**src/rtl/ice_uart_frame_rx.sv**
```systemverilog
// ice_uart_frame_rx: assembles UART bytes into [type][evid][len][payload] frames,
// buffers one frame and hands it out as a header handshake followed by a payload stream.
module ice_uart_frame_rx #(
   parameter int TIMEOUT_CYCLES = 200000,
   parameter int TO_W           = 18
) (
   input  logic       clk,
   input  logic       reset_n,
   input  logic       rx_latch,
   input  logic [7:0] rx_data,
   output logic       hdr_valid,
   output logic [7:0] hdr_type,
   output logic [7:0] hdr_evid,
   output logic [7:0] hdr_len,
   input  logic       hdr_ack,
   output logic       pl_valid,
   output logic [7:0] pl_data,
   output logic       pl_last,
   input  logic       pl_ready,
   output logic       err_pulse,
   output logic [1:0] err_code,
   output logic       busy
);
   typedef enum logic [2:0] {RX_TYPE, RX_EVID, RX_LEN, RX_PAYLOAD, FRAME_DONE, DISCARD} state_t;
   state_t state;
   logic rx_latch_q;
   logic [7:0] mem [256];
   logic [7:0] r_type, r_evid, r_len, wr_ptr, rd_ptr, rd_addr;
   logic [1:0] d_stage;
   logic [TO_W-1:0] to_cnt;
   logic rx_byte, hdr_take, pl_take, buf_free, timeout, we;
   assign rx_byte  = rx_latch & ~rx_latch_q;
   assign hdr_take = hdr_valid & hdr_ack;
   assign pl_take  = pl_valid & pl_ready;
   assign pl_last  = pl_valid && rd_ptr == hdr_len - 8'd1;
   assign busy     = hdr_valid | pl_valid;
   // the final header/payload handshake frees the buffer in time for a same-cycle type byte
   assign buf_free = ~busy | (hdr_take && hdr_len == 8'd0) | (pl_take & pl_last);
   assign timeout  = !rx_byte && state != RX_TYPE && state != FRAME_DONE &&
                     to_cnt == TO_W'(TIMEOUT_CYCLES - 1);
   assign we       = rx_byte && state == RX_PAYLOAD;
   assign rd_addr  = hdr_take ? 8'd0 : (pl_take && !pl_last) ? rd_ptr + 8'd1 : rd_ptr;
   always_ff @(posedge clk)
      if (we) mem[wr_ptr] <= rx_data;
   always_ff @(posedge clk or negedge reset_n)
      if (!reset_n) pl_data <= '0;
      else pl_data <= mem[rd_addr];
   always_ff @(posedge clk or negedge reset_n) begin
      if (!reset_n) begin
         state      <= RX_TYPE;
         rx_latch_q <= 1'b0;
         r_type     <= '0;
         r_evid     <= '0;
         r_len      <= '0;
         wr_ptr     <= '0;
         rd_ptr     <= '0;
         d_stage    <= '0;
         to_cnt     <= '0;
         hdr_valid  <= 1'b0;
         hdr_type   <= '0;
         hdr_evid   <= '0;
         hdr_len    <= '0;
         pl_valid   <= 1'b0;
         err_pulse  <= 1'b0;
         err_code   <= '0;
      end else begin
         rx_latch_q <= rx_latch;
         err_pulse  <= 1'b0;
         to_cnt     <= (rx_byte || timeout || state == RX_TYPE || state == FRAME_DONE) ? '0 : to_cnt + 1'b1;
         if (timeout) begin
            err_pulse <= 1'b1;
            err_code  <= 2'd1;
            state     <= RX_TYPE;
         end else if (rx_byte || state == FRAME_DONE) begin
            case (state)
               RX_TYPE: begin
                  r_type  <= rx_data;
                  d_stage <= 2'd0;
                  state   <= buf_free ? RX_EVID : DISCARD;
               end
               RX_EVID: begin
                  r_evid <= rx_data;
                  state  <= RX_LEN;
               end
               RX_LEN: begin
                  r_len  <= rx_data;
                  wr_ptr <= '0;
                  state  <= rx_data == 8'd0 ? FRAME_DONE : RX_PAYLOAD;
               end
               RX_PAYLOAD: begin
                  wr_ptr <= wr_ptr + 8'd1;
                  if (wr_ptr == r_len - 8'd1) state <= FRAME_DONE;
               end
               FRAME_DONE: begin
                  hdr_type  <= r_type;
                  hdr_evid  <= r_evid;
                  hdr_len   <= r_len;
                  hdr_valid <= 1'b1;
                  state     <= RX_TYPE;
               end
               DISCARD: begin
                  d_stage <= d_stage == 2'd2 ? d_stage : d_stage + 2'd1;
                  if (d_stage == 2'd1) begin
                     r_len  <= rx_data;
                     wr_ptr <= '0;
                  end else if (d_stage == 2'd2) wr_ptr <= wr_ptr + 8'd1;
                  if ((d_stage == 2'd1 && rx_data == 8'd0) || (d_stage == 2'd2 && wr_ptr == r_len - 8'd1)) begin
                     err_pulse <= 1'b1;
                     err_code  <= 2'd2;
                     state     <= RX_TYPE;
                  end
               end
               default: state <= RX_TYPE;
            endcase
         end
         if (hdr_take) begin
            hdr_valid <= 1'b0;
            pl_valid  <= hdr_len != 8'd0;
            rd_ptr    <= '0;
         end else if (pl_take) begin
            if (pl_last) pl_valid <= 1'b0;
            else rd_ptr <= rd_ptr + 8'd1;
         end
      end
   end
endmodule

```
**config.mk**
```make
export PLATFORM = asap7
export DESIGN_NAME = ice_uart_frame_rx
export DESIGN_NICKNAME = d
export VERILOG_FILES = /design/src/rtl/ice_uart_frame_rx.sv
export SDC_FILE = /design/constraint.sdc
export NUM_CORES = 2
export LEC_CHECK = 0
export ABC_AREA = 1
export BUFFER_PORTS_ARGS = -buffer_cell BUFx2_ASAP7_75t_R
export CAP_MARGIN = 30
export CORE_UTILIZATION = 35
export CORNER = TC
export DETAILED_ROUTE_END_ITERATION = 10
export SYNTH_ARGS = -nofsm -noshare
export SYNTH_HDL_FRONTEND = slang
export SYNTH_SLANG_ARGS = --single-unit
```
**constraint.sdc**
```tcl
# times in ps, capacitances in fF
create_clock -name clk -period 550 [get_ports clk]
set_input_delay 110 -clock clk [delete_from_list [all_inputs] [get_ports clk]]
set_output_delay 110 -clock clk [all_outputs]
set_load 0.5 [all_outputs]
```
=== Word-level counts from Yosys, hierarchy flattened ===
Memory sizes are Yosys's and may differ from the RTL's. A register that Yosys moved wholly into a read port is not among the register bits.
Index checks and enable logic that the tools add are counted.

* Register bits: 93
* Bits in writable memories: 2048
* Output and inout port bits: 39
* Logic and storage cells: 131
* Memories kept: 1

{| class="wikitable"
|+ Memory list
! memory !! depth !! bits a word !! rd ports !! clocked after Yosys merged registers in !! wr ports !! line !! text
|-
| mem || 256 || 8 || 1 || 1 || 1 || 27 || <nowiki>logic [7:0] mem [256];</nowiki>
|}

* $add $sub $neg: 6
* Equal/unequal tests: 18
* Multiplexer cells: 37
* Bitwise gates (word level): 10
* Reduce and logical (&&, ||, !) cells: 43

{| class="wikitable"
|+ Operator list
! kind !! number
|-
| 2-to-1 mux 8 bit || 8
|-
| case mux 8 bit (3 select lines) || 1
|-
| adder 18 x 1 -> 18 bit, second input constant || 1
|-
| == test 18 bit, second input constant || 1
|-
| 2-to-1 mux 18 bit || 1
|-
| 2-to-1 mux 3 bit || 6
|-
| AND reduction 3 bit || 6
|-
| nonzero test 2 bit || 9
|-
| adder 8 x 1 -> 8 bit, second input constant || 2
|-
| == test 8 bit || 2
|-
| zero test 8 bit || 2
|-
| case mux 8 bit (2 select lines) || 1
|-
| subtractor 8 x 1 -> 8 bit, second input constant || 2
|-
| case mux 3 bit (5 select lines) || 1
|-
| 2-to-1 mux 1 bit || 13
|-
| AND reduction 4 bit || 3
|-
| 2-to-1 mux 2 bit || 5
|-
| logical AND 1 bit || 9
|-
| inequality test 3 bit, second input constant || 3
|-
| nonzero test 8 bit || 1
|-
| == test 3 x 2 -> 1 bit, second input constant || 2
|-
| == test 3 bit, second input constant || 2
|-
| inequality test 2 bit, second input constant || 3
|-
| nonzero test 3 bit || 2
|-
| other kinds (14) || 28
|}

=== Depth between registers and ports, before layout ===
* Word-level depth: 10
* Depth in mapped cells: 24
* Mapped depth without buffers: 21

=== Worst setup path after synthesis ===
Ideal clock, no wire load.

* Path type: register to register
* Start point: register hdr_len[1]
* End point: register pl_data[1] (read register of mem)
* Library setup time: 22.7 ps
* Arrival: 527.2 ps
* Data required time: 527.3 ps
* Path slack: 0.1 ps
* Cell stages (with the launch flop): 22
* Buffers on the path: 3
* Clock period less this slack: 549.9 ps
* Cells stage by stage: DFFASRHQNx1 -> BUFx6f -> NAND2x2 -> NOR2x2 -> XOR2x1 -> XOR2x2 -> INVx1 -> NAND3x1 -> OAI21x1 -> OAI21x1 -> NOR2x2 -> BUFx3 -> BUFx3 -> AOI21x1 -> OAI21x1 -> NAND3x1 -> AOI21x1 -> NAND2x1 -> NAND2x1 -> AOI21x1 -> OAI21x1 -> NAND2x2

* Word-level cells in the longest chain between the ends: 7

{| class="wikitable"
|+ RTL lines
! what !! line !! text
|-
| start, declared || 14 || <nowiki>output logic [7:0] hdr_len,</nowiki>
|-
| start signal, assigned || 97 || <nowiki>hdr_len <= r_len;</nowiki>
|-
| subtractor 8 x 1 -> 8 bit || 35 || <nowiki>assign pl_last = pl_valid && rd_ptr == hdr_len - 8'd1;</nowiki>
|-
| == test 8 bit || 35 ||
|-
| logical AND 1 bit || 35 ||
|-
| zero test 1 bit || 42 || <nowiki>assign rd_addr = hdr_take ? 8'd0 : (pl_take && !pl_last) ? rd_ptr + 8'd1 : rd_ptr;</nowiki>
|-
| logical AND 1 bit || 42 ||
|-
| 2-to-1 mux 8 bit (2 in a row) || 42 ||
|-
| end, declared || 17 || <nowiki>output logic [7:0] pl_data,</nowiki>
|}

Every way passes these cells.
A chain may end at the register's enable or synchronous reset.

=== Final worst setup path ===
* Start point: register hdr_len[2]
* End point: register pl_data[5] (read register of mem)

Same word-level chain as after synthesis.

==> reports/results.txt <==
Status - finished with violations
Failing checks - slew limit, setup timing
Worst setup path endpoint - pl_data[5]$_DFF_PN0_
Reg2reg end - pl_data[5]$_DFF_PN0_
Detailed Route Iter0 Violations - 2200
Gp weighted congestion - 0.590
Detailed Routing Iterations Pass 1 - 6
R2R setup slack - -95 ps
# rows - 250
CTS HTree Levels - 3
Top cells by count, synth - NOR2x1, AO21x1, DFFHQNx1, AOI21x1, OAI21x1
Die W - 69.7 µm
Grt ovf - 0
Warnings from Yosys - 1
Critical path launch point - hdr_len[2]$_DFFE_PN0P_
Pin count of the biggest net entering global routing - 103
Nets - 12572
Routed vias/inst - 8.30
Crit path required time - 655 ps
Top post-synthesis cells by area - DFFHQNx1, NOR2x1, AOI21x1
Post-Route WL - 42500 µm
Slew Limit Fails - 9
TritonCTS clock tree - done
Critical Path Max Stage Delay - 77 ps
Vias - 111230
Final Cycle Share - 1.17
Fmax - 1.55 GHz
CP Data Arrival Time - 750 ps
Max-cap violations - 0
Async SR Flop Fraction - 0.0470
Clock sink total - 2149
Min-delay worst type - in -> async
Post-DP HPWL - 28800 µm
RSZ-0062 raised after global routing - true
Main flop type after synthesis - DFFHQNx1
Mean post-synth cell area - 0.130 µm²
CP Capture Type - flip-flop
Clk Latency, worst-skew pair - 130 ps
Register area share after synthesis - 0.396
Reg2Reg Launch Point - hdr_len[2]$_DFFE_PN0P_
Power per Cell Area - 12000 mW/mm²
DRC - 0
FILL cells - 21203
Relative slew margins - -0.0157
Worst setup margin - -95.1 ps
Crit path launch type - flip-flop
M2 Wirelength - 17600 µm
Die height - 69.7 µm
Crit Path Max Fanout - 25
Pleak - 1620 nW
Placed insts - 13105
CTS root buf - BUFx16f
CTS buffer count - 124
Routed len/inst - 3.17 µm
Yosys top cell area share - 0.372
CP most frequent cell - OAI21x1
Worst VDD drop - 5.11 mV
Total GRT Usage - 0.101
Worst Tran Pin Value - 325 ps
Synthesis-to-finish area growth - 8.69%
# IOs - 52
Critical path class - reg -> reg
Final non-filler cell total - 13409
Most common cell in the synthesized netlist - NOR2x1
Post-synthesis cell type count - 45
PortBufs - 51
Starting density of the core - 0.351
Vias in the first global route - 94088
CP cell instances - NAND2x2 > NOR2x2 > XOR2x1 > XOR2x2 > INVx2 > NAND3x1 > OAI21x1 > BUFx3 > OAI21x1 > NOR2x2 > BUFx6f > BUFx24 > NOR2x1 > OAI21x1 > AOI21x1 > OAI21x1 > AOI21x1 > OAI21x1 > AOI21x1 > OAI21x1 > NAND2x1
Yosys reg bits - 2149
Final Hold Fails - 0
Synthesized area - 0.00160 mm²
R2R cell count - 21
Post-DRT Antenna Nets - 0
Min Tclk post-route - 645 ps
Clk buf depth - 4
DR WL M4 - 3700 µm
Clk_skew - 13.1 ps
Setup violations, final - 8
Dpl cell area - 0.00166 mm²
First-pass GRT wire length - 61000 µm
Synth area leader - DFFHQNx1
N_diodes - 0
DIE AREA - 0.00486 mm²
Post-route cell area - 0.00174 mm²
Clock transition at path regs - 17 ps
Crit path max-delay cell type - DFFASRHQNx1
Share of cells above drive strength 1 - 0.119
Core area - 0.00456 mm²
Wire length on M3 - 20500 µm
Cell count after synthesis - 12312
metrics by stage:
step	worst slack, ps	hold slack (ps)	utilization	TNS (ps)	power (mW)
6_report	-95.1	28.8	0.382	-691	21.0
5_1_grt	-101	17.7	0.382	-778	21.6
4_1_cts	-71.9	0.946	0.380	-548	20.8
3_5_place_dp	-89.0	57.2	0.363	-630	16.3
3_3_place_gp	-88.9	57.0	0.363	-672	16.3
2_1_floorplan	0.106	55.1	-	0	13.9
cells by family (layout without fill, tap and decap cells):
group / after synthesis / in the layout / synth area share
AO/OA/AOI/OAI: 5526 / 5526 / 0.359
AND/OR/NAND/NOR: 3243 / 3243 / 0.179
flip-flops: 2149 / 2149 / 0.396
buffers and inverters: 1373 / 1618 / 0.0638
XOR/XNOR: 20 / 20 / 0.00201
other: 1 / 101 / 0.0000273
critical path, delay by kind of cell, from the launching register on:
kind / cells / cell delay [ps]
compound gates: 9 / 190
simple gates: 6 / 144
buf+inv: 4 / 107
flops: 1 / 77
xor+xnor: 2 / 70
timing repair:
action | in CTS | in global routing
setup buffers | 22 | 36
pin swaps | 42 | 32
hold endpoints to repair | 53 | 0
hold buffers | 12 | 0
resized for setup | 89 | 35
cloned | 2 | 8
endpoints found under the setup margin | 9 | 8
layout make-up:
cell class              count  area (µm²)  share of cell area
repair buffers           1175         136              0.0779
tie cells                 101        4.42             0.00253
multi-input cells        8789         866               0.497
well taps                 752        21.9              0.0126
inverters                 219        9.97             0.00572
clock inverters            22        2.58             0.00148
clock buffers             202        66.2              0.0380
flip-flops and latches   2149         635               0.365
worst min path at each step:
stage / endpoint / slack, ps
after floorplan: err_code[1]$_DFFE_PN0P_ / 55
after global placement: err_code[1]$_DFFE_PN0P_ / 57
after detailed placement: err_code[1]$_DFFE_PN0P_ / 57
after CTS: r_evid[4]$_DFFE_PN0P_ / 0.9
after global routing: mem[225][6]$_DFFE_PP_ / 18
final: pl_data[0]$_DFF_PN0_ / 29
registers in the layout (all words and copies together) (netlist names):
register / count
pl_valid: 1
state: 3
rx_latch_q: 1
rd_ptr: 8
r_type: 8
mem: 2048
pl_data: 8
hdr_evid: 8
hdr_type: 8
r_evid: 8
wr_ptr: 8
err_code: 2
to_cnt: 18
hdr_valid: 1
r_len: 8
d_stage: 2
err_pulse: 1
hdr_len: 8
cells in the final DEF (no fill, tap or decap), types with 28 or more instances in the layout:
| master | count |
|---|---|
| BUFx6f | 342 |
| BUFx12f | 42 |
| NAND3x1 | 28 |
| BUFx2 | 81 |
| TIEHIx1 | 101 |
| AO21x1 | 2388 |
| DFFHQNx1 | 2048 |
| AOI21x1 | 1858 |
| BUFx3 | 673 |
| OAI21x1 | 1239 |
| OR3x1 | 37 |
| INVx1 | 209 |
| NAND2x1 | 123 |
| BUFx10 | 39 |
| BUFx4f | 47 |
| BUFx24 | 131 |
| AND3x1 | 63 |
| DFFASRHQNx1 | 101 |
| NOR2x1 | 2929 |
power breakdown:
part	internal [mW]	total, mW	leakage [nW]	switching [mW]
Clock	2.68	4.41	108	1.73
Sequential	4.81	4.95	450	0.138
Combinational	4.53	11.6	1070	7.07
per-layer routing:
metal / up-vias / share of wire / GRT usage
M2: 63794 / 0.41 / 0.257
M1: 41753 / - / -
M3: 5294 / 0.48 / 0.204
M7: - / 0 / 0
M4: 385 / 0.087 / 0.0181
M5: 4 / 0.017 / 0.0125
M6: 0 / 0.000024 / 0
Note: power is estimated with default switching activity, not from simulation.
